**src/rtl/mul_round_sat.sv**
```systemverilog
// Post-multiplier stage: arms the Booth multiplier, captures its signed product,
// drops FRAC fractional bits and saturates to OUT_LEN bits. `ROUND_NEAREST_EN selects round-half-up.
module mul_round_sat #(
    parameter int IN_LEN  = 64,
    parameter int FRAC    = 16,
    parameter int OUT_LEN = 32
) (
    input  logic               clk,
    input  logic               rst,
    input  logic               arm,
    output logic               fin,
    output logic [OUT_LEN-1:0] out,
    output logic               sat,
    output logic               mul_arm,
    input  logic               mul_fin,
    input  logic [IN_LEN-1:0]  mul_outn
);

    localparam int SHR_W = IN_LEN + 1 - FRAC;

    // Output range limits sign-extended to the shifted width for a signed compare.
    localparam logic signed [SHR_W-1:0] SAT_MAX = {{(SHR_W-OUT_LEN+1){1'b0}}, {(OUT_LEN-1){1'b1}}};
    localparam logic signed [SHR_W-1:0] SAT_MIN = {{(SHR_W-OUT_LEN+1){1'b1}}, {(OUT_LEN-1){1'b0}}};

    typedef enum logic [2:0] {
        S_IDLE,
        S_WAIT,
        S_ROUND,
        S_SAT,
        S_DONE
    } state_t;

    state_t                     state_reg, state_next;
    logic [IN_LEN-1:0]          prod_reg;
    logic signed [SHR_W-1:0]    shr_reg, shr_next;
    logic [OUT_LEN-1:0]         out_reg, out_next;
    logic                       sat_reg, sat_next;
    logic [IN_LEN:0]            sum_ext;
    logic                       prod_load, shr_load, res_load;
    logic                       frac_unused;

    // Extra top bit keeps +max products from wrapping when the rounding constant is added.
`ifdef ROUND_NEAREST_EN
    localparam logic [IN_LEN:0] RC_VAL = {{IN_LEN{1'b0}}, 1'b1} << (FRAC - 1);
    assign sum_ext = {prod_reg[IN_LEN-1], prod_reg} + RC_VAL;
`else
    assign sum_ext = {prod_reg[IN_LEN-1], prod_reg};
`endif

    assign shr_next    = sum_ext[IN_LEN:FRAC];
    assign frac_unused = ^sum_ext[FRAC-1:0];

    always_comb begin
        out_next = shr_reg[OUT_LEN-1:0];
        sat_next = 1'b0;
        if (shr_reg > SAT_MAX) begin
            out_next = {1'b0, {(OUT_LEN-1){1'b1}}};
            sat_next = 1'b1;
        end else if (shr_reg < SAT_MIN) begin
            out_next = {1'b1, {(OUT_LEN-1){1'b0}}};
            sat_next = 1'b1;
        end
    end

    always_ff @(posedge clk or posedge rst) begin
        if (rst) begin
            state_reg <= S_IDLE;
            out_reg   <= '0;
            sat_reg   <= 1'b0;
        end else begin
            state_reg <= state_next;
            if (res_load) begin
                out_reg <= out_next;
                sat_reg <= sat_next;
            end
        end
    end

    // Datapath pipeline registers carry no reset; they are always loaded before use.
    always_ff @(posedge clk) begin
        if (prod_load) begin
            prod_reg <= mul_outn;
        end
        if (shr_load) begin
            shr_reg <= shr_next;
        end
    end

    always_comb begin
        state_next = state_reg;
        prod_load  = 1'b0;
        shr_load   = 1'b0;
        res_load   = 1'b0;
        case (state_reg)
            S_IDLE: begin
                if (arm) state_next = S_WAIT;
            end
            S_WAIT: begin
                if (!arm) begin
                    state_next = S_IDLE;
                end else if (mul_fin) begin
                    prod_load  = 1'b1;
                    state_next = S_ROUND;
                end
            end
            S_ROUND: begin
                if (!arm) begin
                    state_next = S_IDLE;
                end else begin
                    shr_load   = 1'b1;
                    state_next = S_SAT;
                end
            end
            S_SAT: begin
                if (!arm) begin
                    state_next = S_IDLE;
                end else begin
                    res_load   = 1'b1;
                    state_next = S_DONE;
                end
            end
            S_DONE: begin
                if (!arm) state_next = S_IDLE;
            end
            default: state_next = S_IDLE;
        endcase
    end

    // Multiplier stays armed through DONE so its product remains stable.
    assign mul_arm = (state_reg != S_IDLE);
    assign fin     = (state_reg == S_DONE);
    assign out     = out_reg;
    assign sat     = sat_reg;

endmodule

```
**config.mk**
```make
export PLATFORM = asap7
export DESIGN_NAME = mul_round_sat
export DESIGN_NICKNAME = d
export VERILOG_FILES = /design/src/rtl/mul_round_sat.sv
export SDC_FILE = /design/constraint.sdc
export NUM_CORES = 1
export LEC_CHECK = 0
export BUFFER_PORTS_ARGS = -buffer_cell BUFx3_ASAP7_75t_R
export CELL_PAD_IN_SITES_DETAIL_PLACEMENT = 1
export CELL_PAD_IN_SITES_GLOBAL_PLACEMENT = 1
export CORE_MARGIN = 1
export CORE_UTILIZATION = 49
export CORNER = WC
export CTS_CLUSTER_SIZE = 14
export DETAILED_ROUTE_END_ITERATION = 6
export HOLD_SLACK_MARGIN = 15.0
export PLACE_DENSITY_LB_ADDON = 0.15
export SLEW_MARGIN = 20
export SYNTH_ARGS = -nofsm -noshare
export SYNTH_HDL_FRONTEND = slang
export SYNTH_SLANG_ARGS = --single-unit
export TNS_END_PERCENT = 50
```
**constraint.sdc**
```tcl
# times in ps, capacitances in fF
create_clock -name clk -period 756 [get_ports clk]
set_clock_uncertainty 5 [all_clocks]
set_input_delay 151.2 -clock clk [delete_from_list [all_inputs] [get_ports clk]]
set_output_delay 151.2 -clock clk [all_outputs]
set_load 2 [all_outputs]
```
==> results of run 1 <==
[worst paths after layout]
check | start | endpoint | cells past startpoint
max | state_reg[0] | prod_reg[28] | 5
min | mul_outn[56] | prod_reg[56] | 2
max reg2reg | state_reg[0] | prod_reg[28] | 5
min reg2reg | shr_reg[38] | shr_reg[38] | 1
max in group asynchronous | rst | out[0] | 2
min in group asynchronous | rst | out[17] | 2
[synthesized netlist by cell type, drive strengths merged]
cell       instances  share of area
AOI21             47          0.074
OR5                2         0.0031
TIEHI              1        0.00059
OR4                2         0.0027
AOI211             1         0.0023
NOR2              80          0.094
AO221             31          0.061
DFFASRHQN         36           0.18
OA21               4         0.0055
AND3               4         0.0047
AO21              50          0.059
AO211              1         0.0031
INV               39          0.023
NAND2              3         0.0035
OAI21              1         0.0016
DFFHQN            96           0.38
OR3                2         0.0023
AND4               4         0.0055
AND2              48          0.056
AND5               3         0.0070
BUF               33          0.033
[through the flow]
step / total power, mW / hold WS [ps] / instances
after floorplan: 0.4196 / 72.34 / 523
after detailed placement: 0.4698 / 75.73 / 674
after global placement: 0.4654 / 74.81 / 674
after global routing: 0.6403 / 47.04 / 708
final: 0.6196 / 54.45 / 708
after CTS: 0.6223 / 51.12 / 706
[worst max-delay path: cells and delay by family, from the launching register on]
family / cells / cell delay (ps)
DFF: 1 / 117
and+or+nand+nor: 2 / 178
buffers and inverters: 2 / 165
AOI/OAI and AO/OA: 1 / 37
[power by group]
group          leakage (nW)  switching [mW]  internal [mW]  total (mW)
registers               388          0.0409          0.272       0.313
clock network          93.5          0.0593         0.0953       0.155
logic                   514          0.0671         0.0843       0.152
total                   996           0.167          0.451       0.620
[logic make-up after synthesis]
| kind of cell | count (synthesis) | synth area share |
|---|---|---|
| buffers and inverters | 72 | 0.05596 |
| AND/OR/NAND/NOR | 148 | 0.1792 |
| flip-flops | 132 | 0.5588 |
| other | 1 | 0.0005870 |
| AO/OA/AOI/OAI | 135 | 0.2054 |
[metal layers]
metal / up-vias / wire length [microns] / track usage
M1: 1832 / - / -
M2: 2460 / 494 / 0.1548
M3: 155 / 621 / 0.1607
M4: 61 / 63 / 0.02741
M5: 0 / 57 / 0.03590
M6: 0 / 0 / 0
M7: - / 0 / 0
[cell type report]
cell class | instances | area (sq um) | share of cell area
multi-input combinational | 283 | 28.66 | 0.3200
clock inverter | 3 | 0.2187 | 0.002442
sequential | 132 | 41.64 | 0.4649
tie | 36 | 1.575 | 0.01758
clock buffer | 29 | 4.651 | 0.05193
timing repair buffer | 96 | 8.456 | 0.09442
inverter | 39 | 1.735 | 0.01937
tap | 90 | 2.624 | 0.02930
==> metrics.txt, run 1 <==
status finished, final reports clean; max-cap violation count 0; Slew Limit Headroom 0.3423; number of CTS-inserted buffers 17; final core occ 0.6014; Ports a little over 100; Final Net Count about 670; Via Count ~4500; CTS root buf BUFx4; Final Hold Violating Endpoints 0; Design Area, Final approximately 90 sq um; Clock Latency Late Sink 122 ps; Tmin final 525.0 ps; sequential area share after synthesis 0.5588; CTS tree done; Post CTS Setup Buffer Count 0; worst path required time 863 ps; effective utilization at floorplan 0.5003; filler instances roughly 1000; Iteration-0 DRC Markers 143; post-place setup slack 216.6 ps; Pre-Repair DR Iteration Count 3; most frequent cells in the layout 96 x DFFHQNx1, 88 x BUFx3, 80 x NOR2x1; post-DP HPWL 888.1 microns; Crit-path slowest cell AND5x2; ant diodes 0; commonest non-fill, non-tap cell in the layout DFFHQNx1; CTS resizes 0; Worst Max-Slew Pin Slew 210.5 ps; Area growth syn-to-layout 20.19%; slowest stage delay, CP roughly 140 ps; Post-DRT Antenna Nets 0; CTS Buffer Depth 2; endpoint class of the critical path flip-flop; Vert. Die Dim ~14 microns; CP arrival about 630 ps; Synth Instances ~490; maximum VDD drop between 1.5 and 2 mV; synth unique cells 23; Cell Area, Synth 74.52 sq um; hold buffer count at cts 0; unrepaired setup endpoints after global routing false; DR DRC count 0; GRT Util Overall 0.07742; core area roughly 150 sq um; total wire length 1237 microns; Post-Syn Area per Cell 0.1527 sq um; max frequency ~1900 MHz; CP max FO 36; worst hold path class in2reg; dpl cell area approximately 84 sq um; H-tree level count 4; R2R Setup Slk approximately 230 ps; setup TNS 0 ps; fin. max-slew vios 0; Via density between 6 and 7; setup violators final 0; Reg clk slew, reported paths between 20 and 25 ps; Rows between 40 and 50; Die X ~14 microns; fraction of layout cells with a size suffix above 1 0.2961; Placer Congestion 0.5231; Static Leak 995.9 nW; Setup WS post-layout ~230 ps; Seq cells post-synth approximately 130; PD cells about 6900 nW/um^2; CTS Sinks between 100 and 150; Worst setup SP type flip-flop; crit path kind reg2reg; first-pass GRT wire length 2073 microns; Buffers on Ports 86; Routed wire per std cell around 1.7 microns; global route overflow 0; largest net degree at the start of global routing 64; Ys Warns 1; Tcrit/Tclk final 0.6945; worst-path cell chain INVx1, AND5x2, BUFx5, NOR2x1, AO21x1; die area around 210 sq um; vias in the first global route roughly 4600
Note: power is estimated with default switching activity, not from simulation.
==> inputs of run 2 (changes only) <==
Settings changed: CORE_UTILIZATION 49 to 45.
Clock period 756 ps to 520 ps, I/O delays scaled along.
==> run 2 against run 1 <==
Effect of this change:
- critical path depth stayed put
- setup slack got worse by 180 ps
- utilization is 1.5 points lower
- highest routed layer unchanged
==> metrics.txt, run 2 (synthesized netlist as in run 1, its figures left out) <==
Multi-input gate area 28.66 sq um (unchanged); commonest non-fill, non-tap cell in the layout DFFHQNx1; CP bufs+invs 2 (unchanged); Worst Max-Slew Pin Slew 257.8 ps (+47.32 ps); post-DP HPWL 882 microns (-0.69%); H-tree level count 4 (unchanged); first-pass GRT wire length 2233 microns (+7.7%); effective utilization at floorplan 0.4588 (-0.04150); filler instances 1097 (+6.4%); vias in the first global route 4876 (+5.4%); CP max FO 72 (+100%); placed insts 679 (+0.74%); CTS resizes 0 (unchanged); Worst Hold Margin 33.73 ps (-20.73 ps); Buffers on Ports 86 (unchanged); Tcrit/Tclk final 0.8951 (+0.2006); final core occ 0.5860 (-0.01532); Pint 722.5 uW (+60%); crit-path leading delay family simple AND/OR/NAND/NOR gates; DRT M2 WL 503 microns (+1.8%); M3 WL post-DR 663 microns (+6.8%); max frequency 2149 MHz (+13%); total wire length 1301 microns (+5.2%); Clock Latency Late Sink 121 ps (about the same); core area 162.4 sq um (+9.0%); endpoint class of the critical path flip-flop; Slew Limit Headroom 0.1944 (-0.1479); DR DRC count 0 (unchanged); worst hold path class in2reg; Crit-path slowest cell DFFASRHQNx1; Final Net Count 723 (+7.4%); CTS Buffer Depth 2 (unchanged); unrepaired setup endpoints after global routing false; PD cells 10250 nW/um^2 (+48%); Via density 6.133 (-3.7%); global route overflow 0 (unchanged); Pre-Repair DR Iteration Count 3 (unchanged); Sequential Power Share 0.465 (-0.040); setup TNS 0 ps (unchanged); number of CTS-inserted buffers 17 (unchanged); Placer Congestion 0.5325 (+1.8%); CTS root buf BUFx4; fraction of layout cells with a size suffix above 1 0.3488 (+0.05269); Switching Fraction 0.2585 (-0.01160); worst-path cell chain INVx1, AND5x2, BUFx6f, NOR2x1, AO21x1; slowest stage delay, CP 115 ps (-28 ps); ant diodes 0 (unchanged); total power 975.9 uW (+58%); fin. max-slew vios 0 (unchanged); Area growth syn-to-layout 27.73%; worst path required time 626 ps (-237 ps); maximum VDD drop 3.066 mV (+55%); Tmin final 465.4 ps (-59.58 ps); Die X 14.87 microns (+3.7%); Reg clk slew, reported paths 23 ps (+2 ps); Rows 47 (+4.4%); Worst setup SP type flip-flop; max-cap violation count 0 (unchanged); Net Sw Power 252.2 uW (+51%); die area 221.1 sq um (+7.6%); most frequent cells in the layout 96 x DFFHQNx1, 87 x BUFx3, 80 x NOR2x1; Iteration-0 DRC Markers 124 (-13%); largest net degree at the start of global routing 73 (+14%); Routed M4 length 76 microns (+21%); CTS Sinks 132 (unchanged); CTS tree done; status finished, final reports clean; Vert. Die Dim 14.87 microns (+3.7%); Static Leak 1092 nW (+9.7%); Final Hold Violating Endpoints 0 (unchanged); Via Count 4673 (+3.7%); Gate power share 0.230 (-0.015); max layer used M5; GRT Util Overall 0.07699 (-0.0004344); CP arrival 571 ps (-61 ps); crit path kind reg2reg; Clock Power Share 0.305 (+0.055); setup violators final 0 (unchanged); Routed wire per std cell 1.707 microns (-2.3%); Post-DRT Antenna Nets 0 (unchanged); Final Non-Filler Cells 762 (+7.6%); register area 41.64 sq um (unchanged); Ports 103 (unchanged)
[run 2: changes by cell type in the layout (fill, tap and decap cells not counted), sizes merged]
cell  delta
BUF     +48
INV      +2
[run 2: worst paths after layout]
path | from | end | slack, ps | cells past startpoint
worst max-delay path | state_reg[0] | prod_reg[34] | 55 | 5
max in group asynchronous | rst | out[29] | 416 | 3
worst max register to register | state_reg[0] | prod_reg[34] | 55 | 5
worst min-delay path | mul_outn[33] | prod_reg[33] | 34 | 3
worst min register to register | shr_reg[23] | shr_reg[23] | 75 | 1
min in group asynchronous | rst | out[16] | 42 | 3
[run 2: final cells by class]
class,instances,area share
flip-flops and latches,132,0.4375
multi-input cells,283,0.3012
repair buffers,146,0.1279
clock buffers,27,0.06541
well taps,94,0.02880
inverters,39,0.01823
tie cells,36,0.01654
clock inverters,5,0.004442
[run 2: per-stage QoR]
stage / cell area [sq um] / setup WS, ps
floorplan: 76.05 / 115.3
global placement: 84.80 / 76.85
detailed placement: 84.80 / 69.21
CTS: 95.02 / 52.94
global route: 95.18 / 42.71
finish: 95.18 / 54.56
[run 2: tightest hold or removal path, stage by stage]
cell and delay (ps):
BUFx2 23, BUFx3 24, AO21x1 29
[run 2: power groups by stage]
stage / Sequential [mW] / Combinational [mW] / Clock (mW)
5_1_grt: 0.460 / 0.239 / 0.309
3_3_place_gp: 0.460 / 0.218 / 0
2_1_floorplan: 0.455 / 0.155 / 0
6_report: 0.454 / 0.225 / 0.298
3_5_place_dp: 0.462 / 0.222 / 0
4_1_cts: 0.455 / 0.228 / 0.301
[run 2: per-layer routing]
layer / GRT usage / up-vias
M2: 0.1538 / 2519
M3: 0.1602 / 160
M6: 0 / 0
M5: 0.03357 / 0
M4: 0.02803 / 62
M7: 0 / -
M1: - / 1932
[run 2: repair_timing]
| action | in CTS | in global routing |
|---|---|---|
| hold buffers | 49 | 2 |
| setup buffers | 0 | 0 |
| hold endpoints to repair | 50 | 4 |
==> inputs of run 3 (changes only) <==
--- a/config.mk
+++ b/config.mk
@@ -7,2 +7,3 @@
 export LEC_CHECK = 0
+export ABC_AREA = 1
 export BUFFER_PORTS_ARGS = -buffer_cell BUFx3_ASAP7_75t_R
@@ -11,3 +12,3 @@
 export CORE_MARGIN = 1
-export CORE_UTILIZATION = 45
+export CORE_UTILIZATION = 46
 export CORNER = WC
@@ -17,2 +18,3 @@
 export PLACE_DENSITY_LB_ADDON = 0.15
+export RECOVER_POWER = 50
 export SLEW_MARGIN = 20
--- a/constraint.sdc
+++ b/constraint.sdc
@@ -5,2 +5,2 @@
 set_output_delay 104 -clock clk [all_outputs]
-set_load 2 [all_outputs]
+set_load 5 [all_outputs]
==> run 3 against run 2 <==
Effect of this change:
- first-iteration DRC count decreased by 60%
- sequential share of layout area fell by 3.0 points
- area after synthesis increased by 12%
==> metrics.txt, run 3 <==
setup TNS 0 ps (unchanged); most common cell in the netlist NAND2x1; Rows 49 (+4.3%); Area growth syn-to-layout 22.58%; Ys Warns 1 (unchanged); Post-DRT Antenna Nets 0 (unchanged); Hold Path Origin mul_fin; Final Net Count 833 (+15%); total power 1.196 mW (+23%); Worst Max-Slew Pin Slew 228.3 ps (-29.48 ps); PD cells 11720 nW/um^2 (+14%); share of the synthesized area in the top cell type 0.3361 (-0.03958); effective utilization at floorplan 0.4701 (+0.01130); DR DRC count 0 (unchanged); fraction of layout cells with a size suffix above 1 0.4306 (+0.08179); sequential area share after synthesis 0.4999 (-0.05888); H-tree level count 4 (unchanged); filler instances 1294 (+18%); most frequent cells in the layout 110 x NAND2x1, 96 x DFFHQNx1, 95 x BUFx2; core area 177.2 sq um (+9.1%); CP max FO 29 (-60%); Buffers on Ports 86 (unchanged); setup violators final 0 (unchanged); Pre-Repair DR Iteration Count 3 (unchanged); Reg clk slew, reported paths 21 ps (-2 ps); placed insts 794 (+17%); R2R Setup Slk 46 ps (-9 ps); Worst setup SP type flip-flop; die area 238.9 sq um (+8.1%); Vert. Die Dim 15.46 microns (+4.0%); Via Count 5079 (+8.7%); Worst Hold Depth 3 (unchanged); top cells by area, synth DFFHQNx1 34%, DFFASRHQNx1 16%, NAND2x1 11%, OA21x2 9.7%, AOI21x1 7.1%; max-cap violation count 0 (unchanged); Final Hold Violating Endpoints 0 (unchanged); CP arrival 568 ps (-3 ps); Die X 15.46 microns (+4.0%); max frequency 2110 MHz (-1.8%); worst path required time 614 ps (-12 ps); Seq cells post-synth 132 (unchanged); Post CTS Setup Buffer Count 0 (unchanged); CTS root buf BUFx4; CTS Buffer Depth 2 (unchanged); commonest non-fill, non-tap cell in the layout NAND2x1; global route overflow 0 (unchanged); endpoint class of the critical path flip-flop; first-pass GRT wire length 2394 microns (+7.2%); Static Leak 1128 nW (+3.2%); Placer Congestion 0.5432 (+2.0%); Ports 103 (unchanged); Cell Area, Synth 83.30 sq um (+12%); Hold EP state_reg[1]; Via density 5.798 (-5.5%); post-DP HPWL 997.2 microns (+13%); Design Area, Final 102.1 sq um (+7.3%); largest family of logic cells by synthesized area simple AND/OR/NAND/NOR gates; Tmin final 474.0 ps (+8.555 ps); Iteration-0 DRC Markers 50 (-60%); status finished, final reports clean; vias in the first global route 5293 (+8.6%); reg2reg end prod_reg[41]; number of CTS-inserted buffers 17 (unchanged); simple-gate area share of the yosys netlist 0.2318 (+0.05253); synth unique cells 22 (-4.3%); CTS tree done; post-synth top area cell DFFHQNx1; Post-synth ARST share 0.2727 (unchanged); CTS Sinks 132 (unchanged); unrepaired setup endpoints after global routing false; crit path kind reg2reg; Post-Syn Area per Cell 0.1407 sq um (-7.9%); total wire length 1390 microns (+6.8%); Post-synth top cells 109 x NAND2x1, 96 x DFFHQNx1, 79 x OA21x2; Clock Latency Late Sink 121 ps (about the same); dominant synthesized flop cell DFFHQNx1; ant diodes 0 (unchanged); Final Non-Filler Cells 876 (+15%); maximum VDD drop 3.023 mV (-1.4%); Slew Limit Headroom 0.2866 (+0.09212); Synth Instances 592 (+21%); worst-case reg-to-reg path depth 5 (unchanged); area share of fa/ha/maj cells after synthesis 0 (unchanged); largest net degree at the start of global routing 45 (-38%); Crit Reg-Reg Startpoint state_reg[0]; GRT Util Overall 0.07585 (-0.001137); Routed wire per std cell 1.587 microns (-7.1%); worst hold path class in2reg; XOR/XNOR share of the synthesized area 0 (unchanged); Tcrit/Tclk final 0.9115 (+0.01645); post-synthesis compound-gate area fraction 0.1941 (-0.01132); dpl cell area 93.98 sq um (+11%); fin. max-slew vios 0 (unchanged)
run 3: cell count changes in the layout (fill, tap and decap cells not counted), moves of 13 or more:
cell     delta
NOR2x1     -62
AO21x1     -46
INVx1      +35
NAND2x2    +19
AO221x1    -31
BUFx3      -32
OA21x2     +75
BUFx2      +40
NAND2x1   +107
OAI21x1    +13
run 3: what timing repair did:
item,CTS,global route
hold endpoints to repair,61,0
gates resized for setup,0,0
endpoints found under the setup margin,0,0
hold buffers,50,0
run 3: area by class of cell:
type	instances	area [sq um]	share of cell area
tie cells	36	1.575	0.01542
clock buffers	31	5.176	0.05069
flip-flops and latches	132	41.64	0.4078
clock inverters	1	0.07290	0.0007140
inverters	74	3.251	0.03184
repair buffers	150	12.12	0.1187
multi-input cells	354	35.41	0.3469
well taps	98	2.858	0.02799
run 3: per-layer routing:
metal / track usage / wire length (microns) / up-vias
M7: 0 / 0 / -
M6: 0 / 0 / 0
M5: 0.03101 / 65 / 0
M4: 0.02592 / 76 / 63
M3: 0.1579 / 706 / 151
M2: 0.1556 / 541 / 2718
M1: - / - / 2147
run 3: worst max path at each step:
stage | startpoint | endpoint | depth (start not counted)
6_report | state_reg[0] | prod_reg[41] | 5
5_1_grt | state_reg[0] | prod_reg[46] | 5
3_3_place_gp | arm | prod_reg[46] | 8
4_1_cts | state_reg[0] | mul_arm | 3
2_1_floorplan | state_reg[0] | out[0] | 6
3_5_place_dp | arm | prod_reg[41] | 8
run 3: logic make-up (layout without fill, tap and decap cells):
kind of cell,Yosys count,after routing
AO/OA/AOI/OAI,149,149
buffers and inverters,105,256
flip-flops,132,132
other,1,36
AND/OR/NAND/NOR,205,205
run 3: worst max-delay path: stages, from the launching register on:
cell	delay, ps
DFFASRHQNx1	115
NOR2x2	39
AND3x2	43
NAND2x1	105
BUFx6f	84
OA21x2	47
run 3: per-stage QoR:
step / utilization / hold WS [ps] / worst slack [ps]
floorplan: - / 78.09 / 131.2
global placement: 0.5288 / 80.00 / 78.37
detailed placement: 0.5304 / 81.18 / 71.38
CTS: 0.5806 / 17.64 / 48.55
global route: 0.5763 / 17.94 / 30.98
finish: 0.5763 / 21.36 / 46.01
run 3: report_power, final:
group          internal (mW)  switching (mW)
logic                  0.214           0.237
clock network          0.155          0.0850
registers              0.437          0.0683
total                  0.805           0.390
